===== src/rtl/bus_arb.sv =====
// Round-robin arbiter for a shared address/data bus: one owner at a time,
// a hold limit that only bites under contention, and a one-cycle turnaround.
module bus_arb #(
  parameter int N_REQ     = 2,
  parameter int AD_LEN    = 32,
  parameter int BUS_WIDTH = 32,
  parameter int MAX_HOLD  = 8
) (
  input  logic                    clk_i,
  input  logic                    reset_i,
  input  logic [N_REQ-1:0]        req_i,
  input  logic [N_REQ*AD_LEN-1:0] ad_i,
  input  logic [BUS_WIDTH-1:0]    bus_data_i,
  output logic [AD_LEN-1:0]       bus_ad_o,
  output logic [N_REQ-1:0]        gnt_o,
  output logic [BUS_WIDTH-1:0]    data_o,
  output logic [N_REQ-1:0]        data_valid_o
);

  localparam int PTR_W  = $clog2(N_REQ);
  localparam int HOLD_W = $clog2(MAX_HOLD);
  localparam logic [PTR_W-1:0]  LAST_IDX   = PTR_W'(N_REQ - 1);
  localparam logic [HOLD_W-1:0] HOLD_LIMIT = HOLD_W'(MAX_HOLD - 1);
  localparam logic [N_REQ-1:0]  ONE_HOT0   = N_REQ'(1);

  typedef enum logic [1:0] {IDLE, GRANT, TURN} state_t;

  state_t            state;
  logic [PTR_W-1:0]  rr_ptr;
  logic [PTR_W-1:0]  owner;
  logic [HOLD_W-1:0] hold_cnt;

  logic [PTR_W-1:0]  pick_idx;
  logic              pick_valid;
  logic [PTR_W-1:0]  next_ptr;
  logic [N_REQ-1:0]  owner_mask;
  logic              owner_req;
  logic              other_req;
  logic              hold_expired;
  int                cand;

  // Scan downward so the last hit is the first requester at or after rr_ptr.
  always_comb begin
    pick_valid = 1'b0;
    pick_idx   = '0;
    cand       = 0;
    for (int i = N_REQ - 1; i >= 0; i--) begin
      cand = int'(rr_ptr) + i;
      if (cand >= N_REQ) cand = cand - N_REQ;
      if (req_i[cand[PTR_W-1:0]]) begin
        pick_valid = 1'b1;
        pick_idx   = cand[PTR_W-1:0];
      end
    end
  end

  assign owner_mask   = ONE_HOT0 << owner;
  assign owner_req    = |(req_i & owner_mask);
  assign other_req    = |(req_i & ~owner_mask);
  assign hold_expired = (hold_cnt == HOLD_LIMIT);
  assign next_ptr     = (owner == LAST_IDX) ? '0 : owner + 1'b1;

  // The owner's address passes straight through so address changes land on the bus in-cycle.
  assign bus_ad_o = (state == GRANT) ? ad_i[owner*AD_LEN +: AD_LEN] : '0;

  always_ff @(posedge clk_i or posedge reset_i) begin
    if (reset_i) begin
      state        <= IDLE;
      rr_ptr       <= '0;
      owner        <= '0;
      hold_cnt     <= '0;
      gnt_o        <= '0;
      data_o       <= '0;
      data_valid_o <= '0;
    end else begin
      data_valid_o <= '0;
      case (state)
        IDLE: begin
          if (pick_valid) begin
            owner    <= pick_idx;
            hold_cnt <= '0;
            gnt_o    <= ONE_HOT0 << pick_idx;
            state    <= GRANT;
          end
        end
        GRANT: begin
          if (!hold_expired) hold_cnt <= hold_cnt + 1'b1;
          if (!owner_req) begin
            state  <= TURN;
            gnt_o  <= '0;
            rr_ptr <= next_ptr;
          end else begin
            data_o       <= bus_data_i;
            data_valid_o <= owner_mask;
            // The last transfer of a forced release still completes.
            if (hold_expired && other_req) begin
              state  <= TURN;
              gnt_o  <= '0;
              rr_ptr <= next_ptr;
            end
          end
        end
        TURN: begin
          state <= IDLE;
        end
        default: begin
          state <= IDLE;
          gnt_o <= '0;
        end
      endcase
    end
  end

endmodule


===== config.mk =====
export PLATFORM = asap7
export DESIGN_NAME = bus_arb
export DESIGN_NICKNAME = d
export VERILOG_FILES = /design/src/rtl/bus_arb.sv
export SDC_FILE = /design/constraint.sdc
export NUM_CORES = 1
export LEC_CHECK = 0
export ABC_CLOCK_PERIOD_IN_PS = 231
export BUFFER_PORTS_ARGS = -buffer_cell BUFx2_ASAP7_75t_R
export CORE_MARGIN = 1
export CORE_UTILIZATION = 40
export CORNER = BC
export DETAILED_ROUTE_END_ITERATION = 10
export HOLD_SLACK_MARGIN = 15.0
export PLACE_DENSITY = 0.73
export SETUP_SLACK_MARGIN = 20.0
export SYNTH_ARGS = -nofsm -noshare
export SYNTH_HDL_FRONTEND = slang
export SYNTH_SLANG_ARGS = --single-unit

===== constraint.sdc =====
# times in ps, capacitances in fF
create_clock -name clk_i -period 231 [get_ports clk_i]
set_input_delay 23.1 -clock clk_i [delete_from_list [all_inputs] [get_ports clk_i]]
set_output_delay 23.1 -clock clk_i [all_outputs]
set_load 2 [all_outputs]

======== After elaboration in Yosys (flattened, before gate mapping) ========
Index checks and enable logic that the tools add are counted.
word-level totals
  register bits ........................... 43
  output and inout port bits .............. 68
  logic and storage cells ................. 68
  bits of input ports ..................... 100
cells by class
  shift-type cells ........................ 3
  bitwise gates (word level) .............. 4
  muxes and demuxes ....................... 27
  $lt $le $gt $ge ......................... 4
  $add $sub $neg .......................... 5
  reduce and logical (&&, ||, !) cells .... 11
  equality and inequality tests ........... 7
operators with widths
  operator             number
  $shiftx 64x7->32     1
  $mux 32              1
  $mux 2               8
  $mux 1               13
  $reduce_and 2->1     4
  $mux 3               2
  $pmux 2 s3           1
  $pmux 3 s2           1
  $reduce_and 3->1     2
  $and 2x2->2          2
  $lt 1x2->1 const B   2
  $ne 2x2->1 const B   2
  $pmux 2 s2           1
  $reduce_or 2->1      2
  $shl 1x1->2 const A  2
  $add 3x1->3 const B  1
  $eq 3x3->1 const B   1
  $ne 3x2->1 const B   1
  $add 1x1->2 const B  1
  $eq 2x1->1 const B   1
  $eq 2x2->1 const B   1
  $ge 1x2->1 const B   1
  $ge 2x2->1 const B   1
  $logic_not 2->1      1
  7 further kinds      8

======== Longest topological paths before layout ========
Gate-level depths: netlist of run 1.
  depth after elaboration ................. 10
  mapped depth ............................ 6
  gate-level depth less buffers ........... 4

======== Least setup slack after synthesis of run 1 ========
OpenSTA, ideal clock, no wires.
  kind .................................... reg2out
  start ................................... register state[0]
  end ..................................... output bus_ad_o[0]
  arrival ................................. 153.1 ps
  buffers on the path ..................... 2
  stages on the path, launching flop included .. 6
  setup slack ............................. 54.8 ps
  cell sequence ........................... DFFASRHQNx1 -> INVx1 -> AND2x2 -> BUFx3 -> BUFx2 -> AND2x2
on the way
  cells in the longest elaborated chain, start to end .. 2
RTL lines
  item                    RTL line  RTL
  start, declared         28        state_t state;
  start signal, assigned  68        state <= IDLE;
  start signal, assigned  83        state <= GRANT;
  start signal, assigned  89        state <= TURN;
  $eq 2x1->1              64        assign bus_ad_o = (state == GRANT) ? ad_i[owner*AD_LEN +: AD_LEN] : '0;
  $mux 32                 64
  end, declared           14        output logic [AD_LEN-1:0] bus_ad_o,
Every way passes these cells.

======== Worst setup path in the final report of run 1 ========
  start ................................... register owner
  end ..................................... output bus_ad_o[15]
on the way
  cells in the longest elaborated chain, start to end .. 2
RTL lines
  item                    RTL line  RTL
  start, declared         30        logic [PTR_W-1:0] owner;
  start signal, assigned  80        owner <= pick_idx;
  $shiftx 64x7->32        64
  $mux 32                 64
Every way passes these cells.

==> reports/metrics.csv, run 1 <==
metric;value;unit
status;completed;
Clock Path Buffers;2;
CTS H-tree depth;2;
Reg2Reg Depth;6;
simple-gate share of the synthesized area;18.6;%
Hold EP;data_o[23]$_DFFE_PP0P_;
DRT antenna net count;0;
Initial DRT Pass Iterations;4;
capturing point of the worst reg2reg path;data_o[14]$_DFFE_PP0P_;
Num CTS Buffers;5;
num rows;36;
ratio of cells with drive above 1 in the final layout;63.3;%
hold depth;4;
gr ovfl total;0;
Ys Warns;1;
drc violations;0;
Area Growth Syn to Fin;57.7;%
die area;140;sq um
adder-cell share of the synthesized area;0;%
Peak VDD IR;11.7;mV
post-synth top area share;42.0;%
crit path capture type;output port;
R2R Setup Slk;21;ps
Final Core Density;64.5;%
Starting DRT DRC Count;63;
post-route cell area;61.2;sq um
#FFs+latches synth;43;
clock skew;3.63;ps
Synth area leaders;DFFASRHQNx1 42%, AO21x1 15%, AND2x2 15%;
FMAX;4760;MHz
WL per Instance;1.68;microns
Ports;168;
Final nets;685;
critical path type;reg2out;
Final Cycle Share;90.9;%
Die X;11.9;microns
ant diodes;0;
vias;3754;
Total Power;0.00228;W
setup violators final;0;
total global-route track usage;9.53;%
Syn Inst Count;307;
Sink Count;43;
worst hold-check path type;in2reg;
Final GP Congestion;0.592;
vias in the first global route;3643;
Compound-Gate Fraction of Synth Area;29.1;%
IO Port Bufs;167;
TritonCTS clock tree;done;
placed cell count;573;
sequential element share of the synthesized area;42.0;%
clock slew at reported path FFs;29;ps
Worst EP required;208;ps
DPL Wire Length;776;microns
Final min period;210;ps
RSZ-0062 raised after global routing;yes;
fraction of synthesized cell area in xor and xnor cells;0.413;%
CP arrival;187;ps
Worst Tran Pin Value;104;ps
storage element area;16.3;sq um
overall die height;11.9;microns
Pwr Density;37200;mW/mm^2
Sum Neg Setup Slack;0;ps
CP Launch Type;flip-flop;
worst rel slew slack;67.5;%
Post-DP Area;53.7;sq um
max-slew violations;0;
library cells used by synthesis;25;
total core area;95.0;sq um
drt total wl;1100;microns
critical path fanouts, max;16;
Reg-to-Reg Start;owner$_DFFE_PP0P_;
worst skew pair latency;41;ps
non-filler cells, final;658;
count of final hold-check violations;0;
clk root buf;BUFx2;
largest area contributor in the netlist;DFFASRHQNx1;
largest family of logic cells by synthesized area;compound AO/OA/AOI/OAI gates;
post-synthesis instance area;38.8;sq um
vias per cell;5.71;
area taken by multi-input logic gates;19.1;sq um
FILL cells;519;
first-pass GRT wire length;1720;microns
beginning of the worst hold path;bus_data_i[23];
largest net degree at the start of global routing;44;
Max-Cap Viols;0;
Starting Density;40.9;%
Mean Syn Cell Area;0.126;sq um
static leakage;33.2;nW
cells by family after synthesis:
logic type	Yosys count
AOI/OAI and AO/OA	117
DFF	43
xor gates and xnor gates	1
buffers and inverters	65
and+or+nand+nor	80
other	1
placed cells by master (no fill, tap or decap), drive strengths merged:
master / synthesis / layout
BUF: 22 / 256
OA211: 2 / 2
NOR3: 1 / 1
OR2: 1 / 1
AOI211: 2 / 2
AOI21: 1 / 1
OR3: 2 / 2
NAND2: 4 / 5
XNOR2: 1 / 1
DFFASRHQN: 43 / 43
OR4: 1 / 1
OAI21: 1 / 1
AND2: 68 / 69
INV: 43 / 44
TIEHI: 1 / 43
AO21: 69 / 69
AND3: 3 / 3
OAI22: 2 / 2
OA21: 37 / 37
AO32: 3 / 3
layout make-up:
| type | count | area share [%] |
|---|---|---|
| clock inverter | 1 | 0.143 |
| sequential | 43 | 26.6 |
| timing repair buffer | 249 | 31.2 |
| tie | 43 | 3.07 |
| clock buffer | 7 | 1.17 |
| tap | 72 | 3.43 |
| inverter | 43 | 3.12 |
| multi-input combinational | 200 | 31.3 |
routing by layer:
layer / wire length, microns / GRT usage, % / part of all wire, % / up-vias
M6: 0 / 0 / 0 / 0
M4: 221 / 8.23 / 20 / 55
M3: 476 / 17.1 / 43 / 304
M5: 41 / 2.11 / 3.7 / 0
M7: 0 / 0 / 0 / -
M1: - / - / - / 1506
M2: 363 / 19.9 / 33 / 1889
repair_timing:
action | in CTS | in global routing
setup buffers | 4 | 1
endpoints found under the hold margin | 79 | 0
endpoints found under the setup margin | 58 | 48
cloned | 3 | 1
gates resized for setup | 15 | 9
hold buffers | 68 | 0
synthesized netlist by cell type, drive strengths merged:
| cell | count |
|---|---|
| AND2 | 68 |
| OAI21 | 1 |
| DFFASRHQN | 43 |
| TIEHI | 1 |
| OR2 | 1 |
| OR4 | 1 |
| OAI22 | 2 |
| OA21 | 37 |
| AOI21 | 1 |
| OA211 | 2 |
| INV | 43 |
| AOI211 | 2 |
| AO21 | 69 |
| BUF | 22 |
| OR3 | 2 |
| AO32 | 3 |
| NOR3 | 1 |
| NAND2 | 4 |
| XNOR2 | 1 |
| AND3 | 3 |
worst max-delay path: stages, from the launching register on:
cell and delay, ps:
DFFASRHQNx1 47, BUFx6f 19, BUFx6f 17, AND2x2 17, AO21x1 15, AND2x2 13
BUFx2 15
metrics by stage:
step	hold slack, ps	setup WS (ps)
after floorplan	28.0	54.8
after global placement	39.5	25.5
after detailed placement	39.6	21.2
after CTS	16.7	20.8
after global routing	15.1	14.7
final	17.2	21.0
power by group:
part	total (W)	switching [W]	internal (W)
combinational	0.00157	0.000722	0.000849
clock	0.000165	0.0000936	0.0000713
sequential	0.000544	0.0000569	0.000487
worst max-delay path by stage:
stage | depth (start not counted) | from | endpoint
after global routing | 6 | owner$_DFFE_PP0P_ | bus_ad_o[3]
after detailed placement | 4 | state[0]$_DFFE_PP0P_ | data_o[0]$_DFFE_PP0P_
final | 6 | owner$_DFFE_PP0P_ | bus_ad_o[15]
after global placement | 4 | state[0]$_DFFE_PP0P_ | data_o[0]$_DFFE_PP0P_
after CTS | 6 | owner$_DFFE_PP0P_ | bus_ad_o[15]
after floorplan | 5 | state[0]$_DFFE_PP0P_ | bus_ad_o[0]
flip-flops by register name, summed over array words and instances (netlist names):
signal        flops
owner             1
state             2
gnt_o             2
rr_ptr            1
data_valid_o      2
data_o           32
hold_cnt          3
Note: power is estimated with default switching activity, not from simulation.
==> inputs of run 2 (changes only) <==
Settings changed: ABC_AREA set to 1.
==> run 2 against run 1 <==
  * Register-to-register slack improved by 4 ps
  * Cell area fell by 5.3%
  * Utilization rose by 0.089 points
  * First-iteration DRC count fell by 52%
  * Largest cell class is now buffers
  * Largest power group unchanged
==> reports/metrics.csv, run 2 <==
metric;value;unit;change
status;completed;;
critical path fanouts, max;13;;-3
Final Core Density;64.5;%;+0.089 points
Mean Syn Cell Area;0.133;sq um;+5.1%
post-synth top area share;44.4;%;+2.4 points
DRT antenna net count;0;;unchanged
FMAX;4860;MHz;+2.0%
setup violators final;0;;unchanged
sequential element share of the synthesized area;44.4;%;+2.4 points
Final GP Congestion;0.560;;-5.4%
largest area contributor in the netlist;DFFASRHQNx1;;
clock slew at reported path FFs;28;ps;about the same
critical path type;reg2reg;;
Max-Cap Viols;0;;unchanged
total global-route track usage;9.22;%;-0.30 points
CP Launch Type;flip-flop;;
drt total wl;1030;microns;-6.7%
CP most frequent cell;BUFx3;;
Area Growth Syn to Fin;58.0;%;
RSZ-0062 raised after global routing;yes;;
DPL Wire Length;733;microns;-5.5%
gr ovfl total;0;;unchanged
Main synth FF type;DFFASRHQNx1;;
Initial DRT Pass Iterations;3;;-1
ant diodes;0;;unchanged
drc violations;0;;unchanged
most common cell after layout, fill and taps aside;BUFx2;;
library cells used by synthesis;22;;-12%
Sink Count;43;;unchanged
worst rel slew slack;65.9;%;-1.6 points
total core area;89.8;sq um;-5.5%
ratio of cells with drive above 1 in the final layout;70.9;%;+7.6 points
num rows;35;;-2.8%
overall die height;11.6;microns;-2.3%
Pwr Density;36000;mW/mm^2;-3.3%
first-pass GRT wire length;1620;microns;-5.9%
vias per cell;5.80;;+1.7%
max-slew violations;0;;unchanged
count of final hold-check violations;0;;unchanged
#FFs+latches synth;43;;unchanged
Synth area leaders;DFFASRHQNx1 44%, OA21x2 18%, AND2x2 8.8%;;
vias;3620;;-3.6%
Buf/Inv on CP;3;;unchanged
WL per Instance;1.65;microns;-1.6%
Starting DRT DRC Count;30;;-52%
static leakage;30.4;nW;-8.3%
CTS H-tree depth;2;;unchanged
Final Cycle Share;89.1;%;-1.8 points
clock skew;4.10;ps;+0.474 ps
ys async rst share;100;%;unchanged
max reg flops;32;;unchanged
CP arrival;233;ps;+46 ps
worst skew pair latency;40;ps;about the same
Final nets;655;;-4.4%
Worst EP required;258;ps;+51 ps
Peak VDD IR;8.48;mV;-27%
IO Port Bufs;167;;unchanged
Sum Neg Setup Slack;0;ps;unchanged
post-synthesis instance area;36.7;sq um;-5.5%
crit path capture type;flip-flop;;
worst hold-check path type;in2async;;
Syn Inst Count;276;;-10%
most frequent cells in the layout;240 x BUFx2, 65 x OA21x2, 46 x INVx1;;
die area;134;sq um;-4.6%
Crit path largest cell delay;49;ps;+2 ps
TritonCTS clock tree;done;;
Num CTS Buffers;5;;unchanged
CP delay by family, top;buffers and inverters;;
clk root buf;BUFx2;;
Final min period;206;ps;-4.16 ps
Ys Warns;1;;unchanged
Clock Path Buffers;2;;unchanged
most frequent cell after synthesis;OA21x2;;
Ports;168;;unchanged
largest net degree at the start of global routing;44;;unchanged
Starting Density;40.9;%;about the same
Largest regs;data_o: 32 flops, hold_cnt: 3 flops;;
most common library cells after synthesis;65 x OA21x2, 47 x INVx1, 43 x DFFASRHQNx1;;
Largest Register;data_o;;
vias in the first global route;3451;;-5.3%
Slowest cell on crit path;DFFASRHQNx1;;
Die X;11.6;microns;-2.3%
CP cell instances;BUFx3 -> BUFx3 -> AND2x2 -> OAI21x1 -> BUFx3 -> AND2x2 -> AO21x2;;
Worst Tran Pin Value;109;ps;+5.16 ps
FILL cells;429;;-17%
==> run 2: cell count changes after synthesis, sizes merged, moves of 5 or more <==
cell and delta:
AO21 -34, AND2 -30, BUF -5, OAI21 +7, NOR2 +9, OA21 +28, INV +6
==> run 2: layout make-up <==
cell class,instances,area (sq um),share of cell area [%]
repair buffers,246,18.4,31.8
multi-input cells,167,16.6,28.7
flip-flops and latches,43,16.3,28.1
inverters,49,2.22,3.82
well taps,70,2.04,3.52
tie cells,43,1.88,3.24
clock buffers,5,0.365,0.629
clock inverters,1,0.0875,0.151
==> run 2: path summary, 6_finish.rpt <==
path	slack [ps]	end	start	cells past startpoint
max	25	data_o[28]$_DFFE_PP0P_	owner$_DFFE_PP0P_	7
min	14	data_o[19]$_DFFE_PP0P_	reset_i	4
max reg2reg	25	data_o[28]$_DFFE_PP0P_	owner$_DFFE_PP0P_	7
min reg2reg	45	gnt_o[1]$_DFFE_PP0P_	gnt_o[1]$_DFFE_PP0P_	3
max in group asynchronous	181	owner$_DFFE_PP0P_	reset_i	4
min in group clk_i	17	data_o[31]$_DFFE_PP0P_	bus_data_i[31]	4
==> run 2: through the flow <==
| stage | instance area [sq um] | worst slack [ps] | power [W] | cells | hold slack (ps) |
|---|---|---|---|---|---|
| global route | 58.0 | 19.5 | 0.00216 | 624 | 15.6 |
| detailed placement | 51.6 | 26.2 | 0.00189 | 544 | 38.0 |
| global placement | 51.6 | 30.8 | 0.00188 | 544 | 37.9 |
| finish | 58.0 | 25.2 | 0.00209 | 624 | 14.0 |
| floorplan | 38.5 | 57.0 | 0.00160 | 318 | 26.0 |
| CTS | 57.4 | 20.5 | 0.00206 | 620 | 15.8 |
==> run 2: tightest hold or removal path: stages <==
cell and delay [ps]:
BUFx2 11, BUFx2 12, INVx1 5, BUFx3 34
==> run 2: cell families after synthesis <==
family / count (synthesis) / synth area share, %
flops: 43 / 44.4
buf+inv: 66 / 10.6
other cells: 1 / 0.119
xor+xnor: 1 / 0.437
simple gates: 56 / 14.0
compound gates: 109 / 30.4
==> run 2: layer usage <==
metal,up-vias,GRT usage [%],wire (microns)
M1,1387,-,-
M2,1837,20.0,371
M3,295,18.0,472
M4,101,3.06,107
M5,0,4.37,78
M6,0,0,0
M7,-,0,0
==> run 2: timing repair <==
item,CTS,global route
hold buffers,67,1
setup buffers,2,1
hold endpoints to repair,78,1
gates cloned,1,2
gates resized for setup,7,6
setup endpoints to repair,32,32
==> run 2: power breakdown <==
part	internal [W]	leakage, nW	switching, W	total [W]
Combinational	0.000809	25.3	0.000647	0.00146
Sequential	0.000455	4.84	0.0000536	0.000509
Clock	0.0000324	0.283	0.0000891	0.000121
==> inputs of run 3 (changes only) <==
Settings changed: CORE_UTILIZATION 40 to 45, PLACE_DENSITY 0.73 to 0.81.
==> run 3 against run 2 <==
  * Maximum frequency up 0.64%
  * Global-route usage increased by 1.4 points
  * Largest power group unchanged
  * Register-to-register slack better by 4 ps
  * Hold slack got worse by 3.3 ps
  * Sequential share of layout area increased by 0.15 points
  * Clock skew grew 0.27 ps
  * Die area down 9.2%
  * Combinational power about the same
  * Sequential power about the same
  * Power rose by 0.98%
==> reports/metrics.csv, run 3 (same netlist as run 2, synthesis figures left out) <==
metric;value;unit;change
area taken by multi-input logic gates;16.6;sq um;unchanged
placed cell count;539;;-0.92%
FILL cells;391;;-8.9%
worst hold slack;10.7;ps;-3.27 ps
M3 Wirelength;530;microns;+12%
largest net degree at the start of global routing;44;;unchanged
Final min period;204;ps;-1.31 ps
DRT antenna net count;0;;unchanged
TritonCTS clock tree;done;;
total core area;79.9;sq um;-11%
Sum Neg Setup Slack;0;ps;unchanged
count of final hold-check violations;0;;unchanged
FMAX;4890;MHz;+0.64%
status;completed;;
vias per cell;5.72;;-1.4%
RSZ-0062 raised after global routing;no;;
non-filler cells, final;619;;-0.80%
Max-Cap Viols;0;;unchanged
clk root buf;BUFx2;;
CP arrival;181;ps;-52 ps
WL M2;327;microns;-12%
top sig layer;M5;;
clock slew at reported path FFs;31;ps;+2 ps
worst skew pair latency;41;ps;about the same
setup violators final;0;;unchanged
ant diodes;0;;unchanged
Starting Density;45.9;%;+5.1 points
most frequent cells in the layout;240 x BUFx2, 65 x OA21x2, 47 x INVx1;;
Pwr Density;36500;mW/mm^2;+1.5%
max reg flops;32;;unchanged
Largest regs;data_o: 32 flops, hold_cnt: 3 flops;;
gr ovfl total;0;;unchanged
Clock Path Buffers;2;;unchanged
Reg-to-Reg Start;state[1]$_DFFE_PP0P_;;
Initial DRT Pass Iterations;4;;+1
worst setup path startpoint;state[1]$_DFFE_PP0P_;;
most common cell after layout, fill and taps aside;BUFx2;;
clock skew;4.37;ps;+0.269 ps
overall die height;11.0;microns;-4.7%
Die X;11.0;microns;-4.7%
die area;122;sq um;-9.2%
Crit path largest cell delay;59;ps;+10 ps
Starting DRT DRC Count;28;;-6.7%
CP Launch Type;flip-flop;;
Worst Tran Pin Value;114;ps;+4.41 ps
Final GP Congestion;0.560;;about the same
vias;3541;;-2.2%
DPL Wire Length;726;microns;-1.1%
crit path capture type;output port;;
drt total wl;1050;microns;+1.9%
num rows;33;;-5.7%
storage element area;16.3;sq um;unchanged
worst hold-check path type;in2async;;
static leakage;30.1;nW;-0.90%
Worst EP required;208;ps;-51 ps
max-slew violations;0;;unchanged
Num CTS Buffers;5;;unchanged
drc violations;0;;unchanged
critical path type;reg2out;;
Area Growth Syn to Fin;57.1;%;
IO Port Bufs;167;;unchanged
critical path fanouts, max;20;;+7
Slowest cell on crit path;DFFASRHQNx1;;
CP cell instances;AND2x4 -> OA21x2 -> OA21x2 -> BUFx2;;
total global-route track usage;10.6;%;+1.4 points
Peak VDD IR;7.96;mV;-6.1%
CTS H-tree depth;2;;unchanged
Final Cycle Share;88.5;%;-0.57 points
Final nets;652;;-0.46%
M4 routed WL;119;microns;+11%
vias in the first global route;3610;;+4.6%
worst rel slew slack;64.5;%;-1.4 points
WL per Instance;1.69;microns;+2.8%
ratio of cells with drive above 1 in the final layout;70.7;%;-0.23 points
Largest Register;data_o;;
first-pass GRT wire length;1680;microns;+3.5%
CP most frequent cell;OA21x2;;
Ports;168;;unchanged
Sink Count;43;;unchanged
==> run 3: changes by cell type in the layout (fill, tap and decap cells not counted), sizes merged <==
cell / previous run / this run
BUF: 251 / 250
==> run 3: layer usage <==
metal / GRT usage, % / vias up
M1: - / 1383
M3: 22.9 / 298
M4: 3.32 / 99
M7: 0 / -
M2: 20.6 / 1761
M5: 4.88 / 0
M6: 0 / 0
==> run 3: critical path: cells and delay by family (launching register included) <==
family	cells	cell delay, ps
buffers and inverters	1	15
flip-flops	1	59
AO/OA/AOI/OAI	2	35
AND/OR/NAND/NOR	1	31
==> run 3: layout make-up <==
class                      count  area share [%]
clock buffer                   7            1.16
clock inverter                 1           0.152
inverter                      49            3.82
multi-input combinational    167            28.8
sequential                    43            28.3
tap                           66            3.34
tie                           43            3.26
timing repair buffer         243            31.2
==> run 3: metrics by stage <==
| step | total power [W] | setup slack (ps) | util (%) | instance area [sq um] |
|---|---|---|---|---|
| finish | 0.00211 | 26.5 | 72.2 | 57.7 |
| global route | 0.00218 | 20.4 | 72.2 | 57.7 |
| CTS | 0.00208 | 21.2 | 71.8 | 57.4 |
| detailed placement | 0.00188 | 28.7 | 64.4 | 51.4 |
| global placement | 0.00187 | 30.6 | 64.4 | 51.4 |
| floorplan | 0.00160 | 57.0 | - | 38.5 |
==> run 3: repair_timing <==
item / CTS / global route
resized for setup: 1 / 2
cloned: 0 / 1
setup buffers: 3 / 1
hold buffers: 67 / 0
setup endpoints to repair: 32 / 49
hold endpoints to repair: 79 / 0
==> run 3: path summary, 6_finish.rpt <==
path	end	slack (ps)	depth (start not counted)
worst max-delay path	bus_ad_o[12]	27	4
worst min-delay path	data_o[20]$_DFFE_PP0P_	11	4
worst max register to register	data_o[13]$_DFFE_PP0P_	29	5
worst min register to register	gnt_o[1]$_DFFE_PP0P_	45	3
max in group asynchronous	data_o[10]$_DFFE_PP0P_	181	4
min in group clk_i	data_o[16]$_DFFE_PP0P_	17	4
==> run 3: power breakdown <==
| part | internal [W] | leakage, nW | switching (W) | total, W |
|---|---|---|---|---|
| clock | 0.0000671 | 0.554 | 0.0000926 | 0.000160 |
| combinational | 0.000789 | 24.7 | 0.000649 | 0.00144 |
| sequential | 0.000455 | 4.84 | 0.0000545 | 0.000509 |
